[src/rtl/fir_mac_sequencer.sv]
// fir_mac_sequencer: a sequential FIR filter with one shared N x N multiplier.
// Each accepted sample sets off one pass. The pass spends TAPS cycles in MAC,
// one per tap, then one cycle in DONE. The sequencer then returns to IDLE, so
// it takes one sample every TAPS+2 cycles.
// Optional feature macro FIR_COEF_LOAD_EN: when it is defined, the coefficients
// are held in registers and can be written while idle. When it is undefined,
// every coefficient is the constant 10 and the coefficient write port does
// nothing.
module fir_mac_sequencer #(
  parameter int N     = 4,
  parameter int TAPS  = 10,
  parameter int ACC_W = 18
) (
  input  logic             clk,
  input  logic             reset,
  input  logic [N-1:0]     in,
  input  logic             in_valid,
  output logic             in_ready,
  input  logic             coef_we,
  input  logic [3:0]       coef_addr,
  input  logic [N-1:0]     coef_data,
  output logic [ACC_W-1:0] out,
  output logic             out_valid,
  output logic             busy
);

  localparam int IW = $clog2(TAPS);
  localparam logic [N-1:0] H_RESET = N'(10);

  typedef enum logic [1:0] {IDLE, MAC, DONE} state_t;

  state_t           state;
  state_t           state_nxt;
  logic [N-1:0]     x [TAPS];
  logic [IW-1:0]    idx;
  logic [ACC_W-1:0] acc;
  logic [N-1:0]     h_sel;
  logic [2*N-1:0]   prod;
  logic             accept;

  assign in_ready = (state == IDLE);
  assign busy     = (state != IDLE);
  assign accept   = in_valid && in_ready;

`ifdef FIR_COEF_LOAD_EN
  logic [N-1:0] h [TAPS];
  logic         coef_wr;

  // A write is only taken while idle, and only for an address inside the tap range.
  assign coef_wr = coef_we && (state == IDLE) && ({1'b0, coef_addr} < 5'(TAPS));

  // Coefficient registers. Reset loads every tap with 10.
  // NOTE: this array is reset on purpose, because the filter needs a defined
  // set of taps after reset. Plain storage arrays are normally left unreset.
  always_ff @(posedge clk) begin
    if (!reset) begin
      for (int k = 0; k < TAPS; k++) h[k] <= H_RESET;
    end else if (coef_wr) begin
      h[coef_addr[IW-1:0]] <= coef_data;
    end
  end

  assign h_sel = h[idx];
`else
  // Every tap is fixed at 10. The write port is folded into this signal so
  // that it is visibly consumed.
  logic unused_coef;
  assign unused_coef = ^{coef_we, coef_addr, coef_data};
  assign h_sel       = H_RESET;
`endif

  // Shared multiplier. It is fed the tap that the sequencer is visiting.
  assign prod = x[idx] * h_sel;

  // State register.
  // NOTE: sequential state is written with non-blocking assignments. Every flop
  // then samples its inputs from before the edge, whatever order the code is in.
  always_ff @(posedge clk) begin
    if (!reset) state <= IDLE;
    else        state <= state_nxt;
  end

  // Next-state logic. A pending sample outside IDLE has no effect here.
  // NOTE: the default is assigned first, so every path drives state_nxt and no
  // latch is inferred.
  always_comb begin
    state_nxt = state;
    unique case (state)
      IDLE:    if (accept) state_nxt = MAC;
      MAC:     if (idx == IW'(TAPS - 1)) state_nxt = DONE;
      DONE:    state_nxt = IDLE;
      default: state_nxt = IDLE;
    endcase
  end

  // Datapath: the delay line, the tap index, the accumulator and the result register.
  always_ff @(posedge clk) begin
    if (!reset) begin
      for (int k = 0; k < TAPS; k++) x[k] <= '0;
      acc       <= '0;
      idx       <= '0;
      out       <= '0;
      out_valid <= 1'b0;
    end else begin
      out_valid <= 1'b0;
      unique case (state)
        IDLE: begin
          if (accept) begin
            for (int k = TAPS - 1; k > 0; k--) x[k] <= x[k-1];
            x[0] <= in;
            acc  <= '0;
            idx  <= '0;
          end
        end
        MAC: begin
          // The full-width product is zero-extended. The sum wraps at the accumulator width.
          acc <= acc + ACC_W'(prod);
          idx <= idx + IW'(1);
        end
        DONE: begin
          out       <= acc;
          out_valid <= 1'b1;
        end
        default: ;
      endcase
    end
  end

endmodule

[config.mk]
export PLATFORM = asap7
export DESIGN_NAME = fir_mac_sequencer
export DESIGN_NICKNAME = d
export VERILOG_FILES = /design/src/rtl/fir_mac_sequencer.sv
export SDC_FILE = /design/constraint.sdc
export NUM_CORES = 1
export LEC_CHECK = 0
export ABC_AREA = 1
export CAP_MARGIN = 20
export CORE_MARGIN = 1.2
export CORE_UTILIZATION = 50
export CORNER = TC
export CTS_CLUSTER_DIAMETER = 50
export DETAILED_ROUTE_END_ITERATION = 10
export DONT_BUFFER_PORTS = 1
export GPL_ROUTABILITY_DRIVEN = 1
export HOLD_SLACK_MARGIN = 2.0
export PLACE_DENSITY = 0.68
export SLEW_MARGIN = 10
export SYNTH_ARGS = -nofsm -noshare
export SYNTH_HDL_FRONTEND = slang
export SYNTH_SLANG_ARGS = --single-unit
export TNS_END_PERCENT = 5
[constraint.sdc]
# times in ps, capacitances in fF
create_clock -name clk -period 1242 [get_ports clk]
set_input_delay 124.2 -clock clk [delete_from_list [all_inputs] [get_ports clk]]
set_output_delay 124.2 -clock clk [all_outputs]
set_load 2 [all_outputs]
==> results of run 1 <==
critical path: stages, from the launching register on:
cell      delay [ps]
DFFHQNx1         129
INVx4             50
NAND3x1           36
AOI21x1           17
AOI21x1           41
NOR2x1            33
FAx1              43
FAx1              29
INVx1             21
NOR3x1            22
AOI21x1           26
OAI21x1           41
INVx3             24
NOR2x2            17
NOR2x1            12
AO21x2            17
registers in the layout, indices dropped and copies added, names as in the netlist, named ones only:
name / cells
acc: 17
idx: 4
out: 17
out_valid: 1
state: 2
x: 40
kinds of logic (layout without fill, tap and decap cells):
kind of cell / after synthesis / in the layout / share of synthesized area (%)
buffers and inverters: 141 / 134 / 11.81
adders and majority gates: 3 / 3 / 0.7974
other: 1 / 1 / 0.06466
xor gates and xnor gates: 6 / 6 / 1.422
and+or+nand+nor: 136 / 136 / 20.22
AOI/OAI and AO/OA: 164 / 164 / 29.05
DFF: 85 / 85 / 36.64
layout make-up:
cell class / instances / area [sq um] / area share [%]
tie cells: 1 / 0.04374 / 0.06301
multi-input cells: 309 / 34.83 / 50.18
clock buffers: 12 / 1.268 / 1.827
flip-flops and latches: 85 / 24.79 / 35.71
repair buffers: 4 / 0.5249 / 0.7561
inverters: 115 / 5.263 / 7.582
well taps: 84 / 2.449 / 3.529
clock inverters: 3 / 0.2479 / 0.3571
worst max path at each step:
stage,from,endpoint,slack [ps],cells past startpoint
final,register,acc[17]$_SDFFE_PN0P_,662,15
after CTS,register,acc[12]$_SDFFE_PN0P_,658,16
after global routing,register,acc[12]$_SDFFE_PN0P_,632,16
after floorplan,register,acc[12]$_SDFFE_PN0P_,769,15
after detailed placement,register,acc[17]$_SDFFE_PN0P_,661,15
after global placement,register,acc[17]$_SDFFE_PN0P_,664,15
power by group through the flow:
stage	Combinational, mW	Sequential [mW]	Clock [mW]
6_report	0.0218	0.0843	0.0466
5_1_grt	0.0230	0.0844	0.0497
4_1_cts	0.0214	0.0843	0.0471
3_5_place_dp	0.0214	0.0878	0
3_3_place_gp	0.0212	0.0878	0
2_1_floorplan	0.0226	0.0869	0
Yosys cell counts, types with 2 or more instances:
| library cell | count | share of area, % |
|---|---|---|
| INVx1 | 108 | 7.0 |
| DFFHQNx1 | 85 | 37 |
| NAND2x1 | 60 | 7.8 |
| AOI21x1 | 47 | 8.1 |
| AO22x1 | 40 | 7.8 |
| OAI21x1 | 25 | 4.3 |
| NOR2x1 | 23 | 3.0 |
| OA211x2 | 23 | 4.0 |
| BUFx2 | 19 | 2.0 |
| AO21x1 | 16 | 2.1 |
| AND2x2 | 12 | 1.6 |
| AND3x1 | 10 | 1.3 |
| NAND3x1 | 7 | 1.7 |
| OR3x1 | 6 | 0.78 |
| NOR2x2 | 5 | 1.1 |
| AO32x1 | 4 | 0.69 |
| INVx2 | 4 | 0.34 |
| NAND2x2 | 4 | 0.86 |
| NOR3x1 | 4 | 0.95 |
| XOR2x2 | 4 | 0.95 |
| BUFx12f | 3 | 1.2 |
| BUFx6f | 3 | 0.65 |
| AOI22x1 | 2 | 0.43 |
| FAx1 | 2 | 0.60 |
| NAND3x2 | 2 | 0.86 |
| OA21x2 | 2 | 0.30 |
| OR4x1 | 2 | 0.30 |
| XNOR2x2 | 2 | 0.47 |
metal layers:
| metal | wire (microns) | track usage, % | part of all wire (%) | up-vias |
|---|---|---|---|---|
| M6 | 0 | 0 | 0 | 0 |
| M2 | 462 | 16.36 | 44 | 2274 |
| M1 | - | - | - | 1716 |
| M4 | 63 | 2.126 | 6.0 | 33 |
| M7 | 0 | 0 | 0 | - |
| M5 | 28 | 2.052 | 2.7 | 0 |
| M3 | 496 | 13.37 | 47 | 132 |
stage by stage:
stage / utilization [%] / hold WS, ps / setup WS (ps) / power [mW] / instances
finish: 52.97 / 55.05 / 661.7 / 0.1526 / 613
global route: 52.97 / 53.22 / 631.5 / 0.1571 / 613
CTS: 52.70 / 55.29 / 658.2 / 0.1528 / 611
detailed placement: 51.55 / 56.68 / 660.9 / 0.1092 / 596
global placement: 51.55 / 57.20 / 663.9 / 0.1090 / 596
floorplan: - / 54.67 / 769.5 / 0.1096 / 536
==> results by group, run 1 <==
Routing
  • DR vias: 4155
  • Final ANT Viol Nets: 0
  • Router iterations before antenna repair: 3
  • DRC Markers: 0
  • Post-DR wirelength/cell: 1.713 microns
  • Routed wire length: 1050 microns
  • Average vias per placed instance: 6.778
  • Initial drt markers: 42

Power
  • Clock network power share: 30.5%
  • Max IR drop VDD: 0.8730 mV
  • Leak Pwr: 60.34 nW
  • Comb power frac: 14.3%
  • Internal Power: 109.0 uW
  • Net Switching: 43.52 uW
  • Sw Ratio: 28.52%
  • PD cells: 2199 nW/um^2
  • Flop pwr share: 55.2%

Finish
  • Commonest non-fill, non-tap cell in the layout: INVx1
  • Layout area overhead: 2.608%
  • Most frequent cells in the layout: INVx1 (108), DFFHQNx1 (85), NAND2x1 (60)
  • Antenna diodes: 0
  • Fill cells: 692
  • Share of cells above drive strength 1: 16.07%
  • Nets@finish: 543
  • Design area: 69.42 sq um

Hold path
  • Hold Startpoint: idx[2]$_SDFFE_PN0P_
  • Hold Crit Class: reg -> reg
  • Hold Path Sink: state[1]$_SDFFE_PN0P_
  • Hold Crit Depth: 1

Synth
  • Sequential fraction of the synthesis area: 36.64%
  • #FFs+latches synth: 85
  • Ys async rst share: 0%
  • Cell count after synthesis: 536
  • Avg Inst Size Synth: 0.1262 sq um
  • Synth cell types: 40
  • Synth Cell Area: 67.65 sq um
  • YS warnings: 7
  • Mapped Nets: 554
  • Top_reg_cell synth: DFFHQNx1

Timing
  • TNS Setup: 0 ps
  • Relative slew margins: 29.36%
  • Final hold vios: 0
  • Final setup violating endpoints: 0
  • Worst clock skew: 4.490 ps
  • RSZ-0062 raised after global routing: no
  • Final worst path period share: 46.73%
  • Max Freq: 1723 MHz
  • Pins Over Slew Limit: 0
  • Shortest period the worst path allows: 580.3 ps
  • Worst slew pin tran: 226.1 ps

CTS
  • Setup Fix Bufs, Post-CTS: 0
  • # clock sinks: 85
  • Clk pin slew, worst setup/hold paths: 25 ps
  • Hold-fix buffers, CTS: 0
  • Root buf cell: BUFx4
  • Total CTS buffers: 9
  • CTS tree: built
  • Max Buffers Root-to-Sink: 2
  • CTS resizes: 0
  • Clk Latency, worst-skew pair: 65 ps
  • CTS H-Tree Depth: 3

Floorplan
  • Starting Density: 51.62%
  • Core ar.: 131.0 sq um
  • Die width: 14.03 microns
  • Std cell rows: 42
  • Die area: 196.9 sq um
  • Num ports: 37
  • Die H: 14.03 microns

Global routing
  • First-pass GRT wire length: 1782 microns
  • GRT Residual Overflow: 0
  • GRT Resource Usage Total: 6.951%
  • Pin count of the biggest net entering global routing: 46
  • Vias in the first global route: 4023

Placed design
  • DP HPWL: 744.7 microns
  • I/O Buffers: 0
  • Routability congestion estimate: 0.5445
  • Cell Area, Placed: 67.55 sq um

Critical path
  • Flop-to-flop setup slack: 662 ps
  • CP Data Arrival Time: 634 ps
  • Reg2reg end: acc[17]$_SDFFE_PN0P_
  • CP Class: reg -> reg
  • Startpoint Class: register
  • Setup crit end kind: register
  • Reg2reg path depth: 15
  • CP required: 1296 ps
  • Critical Path Fanout Max: 17

Status
  • Status: finished, final reports clean

Run
  • Max Cap Viol: 0
No activity file was read; power rests on OpenSTA's default activity.
==> inputs of run 2 (changes only) <==
- PLACE_DENSITY: 0.68 -> 0.7
- clock period: 1242 -> 528 ps (I/O delays scaled with it)
==> run 2 against run 1 <==
Against the previous run:
- register-to-register slack got worse by 640 ps
- core utilization grew 1.0 points
- setup slack worse by 640 ps
- global-route usage is 0.17 points higher
==> results by group, run 2 (synthesis gave the netlist of run 1 again) <==
Timing
  • RSZ-0062 raised after global routing: no
  • Pins Over Slew Limit: 0 (unchanged)
  • Final worst path period share: 95.00% (+48 points)
  • TNS Setup: 0 ps (unchanged)
  • Worst clock skew: 4.050 ps (-0.4403 ps)
  • Hold Slack: 9.285 ps (-45.76 ps)
  • Final setup violating endpoints: 0 (unchanged)
  • Max Freq: 1994 MHz (+16%)
  • Shortest period the worst path allows: 501.6 ps (-78.76 ps)
  • Worst slew pin tran: 214.9 ps (-11.19 ps)
  • Final hold vios: 0 (unchanged)
  • Relative slew margins: 32.85% (+3.5 points)

Finish
  • Register with the most flip-flops: x
  • Layout area overhead: 4.591%
  • Top Registers: x x40, acc x17, out x17
  • Multi-input logic area: 34.83 sq um (unchanged)
  • Antenna diodes: 0 (unchanged)
  • Fill cells: 687 (-0.72%)
  • Share of cells above drive strength 1: 18.83% (+2.8 points)
  • Most frequent cells in the layout: INVx1 (108), DFFHQNx1 (85), NAND2x1 (60)
  • Reg area: 24.79 sq um (unchanged)
  • Nets@finish: 560 (+3.1%)
  • Max reg flops: 40 (unchanged)
  • Commonest non-fill, non-tap cell in the layout: INVx1

Global routing
  • First-pass GRT wire length: 1810 microns (+1.6%)
  • Pin count of the biggest net entering global routing: 42 (-8.7%)
  • GRT Residual Overflow: 0 (unchanged)
  • Vias in the first global route: 3866 (-3.9%)
  • GRT Resource Usage Total: 7.123% (+0.17 points)

Routing
  • Average vias per placed instance: 6.713 (-0.96%)
  • Post-DR wirelength/cell: 1.723 microns (+0.57%)
  • Router iterations before antenna repair: 4 (+1)
  • DR vias: 4236 (+1.9%)
  • Initial drt markers: 96 (+130%)
  • DRC Markers: 0 (unchanged)
  • Routed wire length: 1087 microns (+3.5%)
  • Final ANT Viol Nets: 0 (unchanged)

Run
  • Max Cap Viol: 0 (unchanged)

Critical path
  • WP buf/inv: 3 (unchanged)
  • Setup crit end kind: register
  • Startpoint Class: register
  • Slowest cell delay on critical path: 57 ps (-72 ps)
  • Crit path max-delay cell type: DFFHQNx1
  • Critical-path cell list: BUFx6f, INVx8, NAND2x1, AO21x1, NAND2x1, AOI21x1, NOR2x1, FAx1, FAx1, INVx1, NOR3x1, AOI21x1, OAI21x1, NAND2x2, NOR2x1, NAND2x1, AOI21x1
  • Critical Path Fanout Max: 23 (+6)
  • CP required: 586 ps (-710 ps)
  • Flop-to-flop setup slack: 26 ps (-635 ps)
  • Reg2reg path depth: 17 (+2)
  • CP Data Arrival Time: 559 ps (-75 ps)
  • Largest delay contributor family on the critical path: simple AND/OR/NAND/NOR gates
  • Reg2reg end: acc[10]$_SDFFE_PN0P_
  • CP Class: reg -> reg
  • CP Depth: 17 (+2)

Placed design
  • DP HPWL: 753.3 microns (+1.2%)
  • Routability congestion estimate: 0.5441 (about the same)
  • I/O Buffers: 0 (unchanged)

Hold path
  • Hold Crit Class: in -> reg
  • Hold Crit Depth: 1 (unchanged)
  • Hold Startpoint: reset
  • Hold Path Sink: out[3]$_SDFFE_PN0P_

Power
  • Max IR drop VDD: 1.944 mV (+120%)
  • PD cells: 5174 nW/um^2 (+140%)
  • Leak Pwr: 62.20 nW (+3.1%)

CTS
  • Max Buffers Root-to-Sink: 2 (unchanged)
  • Root buf cell: BUFx4
  • # clock sinks: 85 (unchanged)
  • Clk pin slew, worst setup/hold paths: 25 ps (about the same)
  • Setup Fix Bufs, Post-CTS: 0 (unchanged)
  • Clk Latency, worst-skew pair: 64 ps (about the same)
  • CTS H-Tree Depth: 3 (unchanged)
  • Total CTS buffers: 9 (unchanged)
  • CTS tree: built

Status
  • Status: finished, final reports clean

Floorplan
  • Num ports: 37 (unchanged)
  • Die area: 196.9 sq um (unchanged)
  • Starting Density: 51.62% (unchanged)
  • Die width: 14.03 microns (unchanged)
  • Core ar.: 131.0 sq um (unchanged)
  • Std cell rows: 42 (unchanged)
  • Die H: 14.03 microns (unchanged)
-- run 2: layout make-up --
| cell class | instances | share of cell area [%] |
|---|---|---|
| Clock buffer | 14 | 2.061 |
| Clock inverter | 2 | 0.2679 |
| Inverter | 115 | 7.439 |
| Multi-Input combinational cell | 309 | 49.23 |
| Sequential cell | 85 | 35.03 |
| Tap cell | 84 | 3.462 |
| Tie cell | 1 | 0.06182 |
| Timing Repair Buffer | 21 | 2.452 |
-- run 2: how the worst max path moves through the flow --
stage,startpoint,to
after floorplan,register,acc[12]$_SDFFE_PN0P_
after global placement,register,acc[17]$_SDFFE_PN0P_
after detailed placement,register,acc[8]$_SDFFE_PN0P_
after CTS,register,acc[12]$_SDFFE_PN0P_
after global routing,register,acc[12]$_SDFFE_PN0P_
final,register,acc[10]$_SDFFE_PN0P_
-- run 2: timing repair --
item                      in CTS  in global routing
hold endpoints to repair      11                 14
gates resized for setup        0                  0
hold buffers                   5                  6
-- run 2: metrics by stage --
step / utilization (%) / area [sq um] / instances / power, mW / setup slack [ps]
after global routing: 53.99 / 70.76 / 631 / 0.3780 / 6.638
after global placement: 52.13 / 68.31 / 604 / 0.2579 / 44.27
after floorplan: - / 67.65 / 536 / 0.2576 / 55.49
after detailed placement: 52.13 / 68.31 / 604 / 0.2583 / 39.75
after CTS: 53.66 / 70.32 / 625 / 0.3673 / 36.22
final: 53.99 / 70.76 / 631 / 0.3661 / 26.42
-- run 2: report_power, final --
| part | internal (mW) | switching [mW] | total (mW) |
|---|---|---|---|
| sequential | 0.194 | 0.00310 | 0.197 |
| clock | 0.0497 | 0.0645 | 0.114 |
| combinational | 0.0191 | 0.0358 | 0.0549 |
| total | 0.263 | 0.103 | 0.366 |
-- run 2: layer usage --
metal  GRT usage [%]  vias to the layer above  share of wire, %  wire length, microns
M2             17.54                     2299                45                   494
M1                 -                     1752                 -                     -
M3             12.95                      152                46                   495
M5             2.645                        0               3.1                    34
M6                 0                        0                 0                     0
M7                 0                        -                 0                     0
M4             1.761                       33               5.8                    63
==> inputs of run 3 (changes only) <==
- CTS_BUF_LIST: unset -> BUFx4_ASAP7_75t_R BUFx8_ASAP7_75t_R
==> run 3 against run 2 <==
Against the previous run:
- power is 0.14% lower
- clock power hardly changed
- sequential share of layout area unchanged
- clock skew is 0.096 ps higher
- sequential power barely moved
- non-clock buffer count unchanged
- critical path depth unchanged
- die area unchanged
- final area stayed put
- critical path type unchanged
- highest routed layer unchanged
==> results by group, run 3 (synthesis gave the netlist of run 1 again) <==
Status
  • Status: finished, final reports clean

Timing
  • Pins Over Slew Limit: 0 (unchanged)
  • Hold Slack: 8.515 ps (-0.7699 ps)
  • TNS Setup: 0 ps (unchanged)
  • Worst slew pin tran: 216.6 ps (+1.728 ps)
  • Final worst path period share: 94.54% (-0.46 points)
  • Final hold vios: 0 (unchanged)
  • Max Freq: 2003 MHz (+0.48%)
  • Worst clock skew: 4.146 ps (+0.09584 ps)
  • Final setup violating endpoints: 0 (unchanged)
  • Relative slew margins: 32.31% (-0.54 points)
  • RSZ-0062 raised after global routing: no
  • Shortest period the worst path allows: 499.2 ps (-2.408 ps)

Routing
  • Routed wl M3: 496 microns (+0.20%)
  • Wl on M2: 487 microns (-1.4%)
  • DRC Markers: 0 (unchanged)
  • Initial drt markers: 89 (-7.3%)
  • Final ANT Viol Nets: 0 (unchanged)
  • DR vias: 4231 (-0.12%)
  • Router iterations before antenna repair: 4 (unchanged)
  • Post-DR wirelength/cell: 1.713 microns (-0.55%)
  • Routed wire length: 1081 microns (-0.55%)
  • Average vias per placed instance: 6.705 (-0.12%)
  • M4 wire len: 62 microns (-1.6%)

Floorplan
  • Num ports: 37 (unchanged)
  • Core ar.: 131.0 sq um (unchanged)
  • Die H: 14.03 microns (unchanged)
  • Die width: 14.03 microns (unchanged)
  • Starting Density: 51.62% (unchanged)
  • Die area: 196.9 sq um (unchanged)
  • Std cell rows: 42 (unchanged)

Critical path
  • Worst Setup EP: acc[10]$_SDFFE_PN0P_
  • CP Class: reg -> reg
  • Startpoint Class: register
  • Setup crit end kind: register
  • Critical Path Fanout Max: 23 (unchanged)
  • Reg2reg end: acc[10]$_SDFFE_PN0P_
  • Flop-to-flop setup slack: 29 ps (+2 ps)
  • CP Data Arrival Time: 557 ps (-2 ps)
  • Reg2reg path depth: 17 (unchanged)
  • CP required: 586 ps (about the same)

Finish
  • Nets@finish: 560 (unchanged)
  • Register with the most flip-flops: x
  • Layout area overhead: 4.591% (unchanged)
  • Most frequent cells in the layout: INVx1 (108), DFFHQNx1 (85), NAND2x1 (60)
  • Top Registers: x x40, acc x17, out x17
  • Fill cells: 695 (+1.2%)
  • Commonest non-fill, non-tap cell in the layout: INVx1
  • Antenna diodes: 0 (unchanged)
  • Share of cells above drive strength 1: 18.83% (unchanged)
  • Max reg flops: 40 (unchanged)

CTS
  • CTS resizes: 0 (unchanged)
  • Max Buffers Root-to-Sink: 2 (unchanged)
  • # clock sinks: 85 (unchanged)
  • Clk pin slew, worst setup/hold paths: 25 ps (about the same)
  • Setup Fix Bufs, Post-CTS: 0 (unchanged)
  • Root buf cell: BUFx4
  • CTS H-Tree Depth: 3 (unchanged)
  • Total CTS buffers: 9 (unchanged)
  • CTS tree: built
  • Clk Latency, worst-skew pair: 65 ps (about the same)
  • Hold-fix buffers, CTS: 5 (unchanged)

Power
  • PD cells: 5166 nW/um^2 (-0.14%)
  • Leak Pwr: 62.20 nW (unchanged)
  • Max IR drop VDD: 2.031 mV (+4.5%)

Global routing
  • GR Layer Usage M4: 1.701% (-0.061 points)
  • GRT Resource Usage Total: 7.123% (unchanged)
  • Vias in the first global route: 3869 (+0.078%)
  • First-pass GRT wire length: 1812 microns (+0.11%)
  • Grt peak-use layer: M2
  • Grt M3 use: 12.88% (-0.062 points)
  • GRT Residual Overflow: 0 (unchanged)
  • Global Route M2 Usage: 17.67% (+0.13 points)
  • Pin count of the biggest net entering global routing: 42 (unchanged)

Placed design
  • Routability congestion estimate: 0.5441 (unchanged)
  • I/O Buffers: 0 (unchanged)
  • DP HPWL: 753.3 microns (unchanged)

Hold path
  • Hold Crit Depth: 1 (unchanged)
  • Hold Crit Class: in -> reg
  • Hold Startpoint: reset

Run
  • Max Cap Viol: 0 (unchanged)
-- run 3: cell count changes in the layout (fill, tap and decap cells not counted), sizes merged --
| cell | previous run | this run |
|---|---|---|
| BUF | 35 | 34 |
| INV | 117 | 118 |
-- run 3: worst min-delay path by stage --
stage                            end
2_1_floorplan  state[1]$_SDFFE_PN0P_
3_3_place_gp   state[1]$_SDFFE_PN0P_
3_5_place_dp   state[1]$_SDFFE_PN0P_
4_1_cts        x[0][2]$_SDFFCE_PN0P_
5_1_grt          out[3]$_SDFFE_PN0P_
6_report        out[15]$_SDFFE_PN0P_
-- run 3: power by group --
part	leakage [nW]	switching [mW]	total, mW	internal (mW)
clock	1.95	0.0642	0.114	0.0496
combinational	41.6	0.0356	0.0548	0.0191
sequential	18.6	0.00309	0.197	0.194
total	62.2	0.103	0.366	0.263
-- run 3: final cells by class --
cell class	count	area (sq um)	share of cell area, %
Multi-Input combinational cell	309	34.83	49.23
Sequential cell	85	24.79	35.03
Inverter	115	5.263	7.439
Tap cell	84	2.449	3.462
Timing Repair Buffer	21	1.735	2.452
Clock buffer	13	1.400	1.978
Clock inverter	3	0.2479	0.3503
Tie cell	1	0.04374	0.06182
-- run 3: critical path: stages, from the launching register on --
cell      delay, ps
DFFHQNx1         57
BUFx6f           33
INVx8            24
NAND2x1          16
AO21x1           21
NAND2x1          13
AOI21x1          24
NOR2x1           24
FAx1             42
FAx1             29
INVx1            22
NOR3x1           23
AOI21x1          26
OAI21x1          42
NAND2x2          24
NOR2x1           21
NAND2x1          20
AOI21x1          11
-- run 3: routing by layer --
layer / part of all wire, % / vias up
M1: - / 1751
M3: 46 / 166
M2: 45 / 2281
M6: 0 / 0
M7: 0 / -
M4: 5.7 / 33
M5: 3.1 / 0
-- run 3: per-stage QoR --
stage,utilization (%),power [mW],std cells,setup slack [ps],cell area (sq um)
finish,53.99,0.3656,631,28.83,70.76
global route,53.99,0.3778,631,6.166,70.76
CTS,53.66,0.3671,625,36.36,70.32
detailed placement,52.13,0.2583,604,39.75,68.31
global placement,52.13,0.2579,604,44.27,68.31
floorplan,-,0.2576,536,55.49,67.65
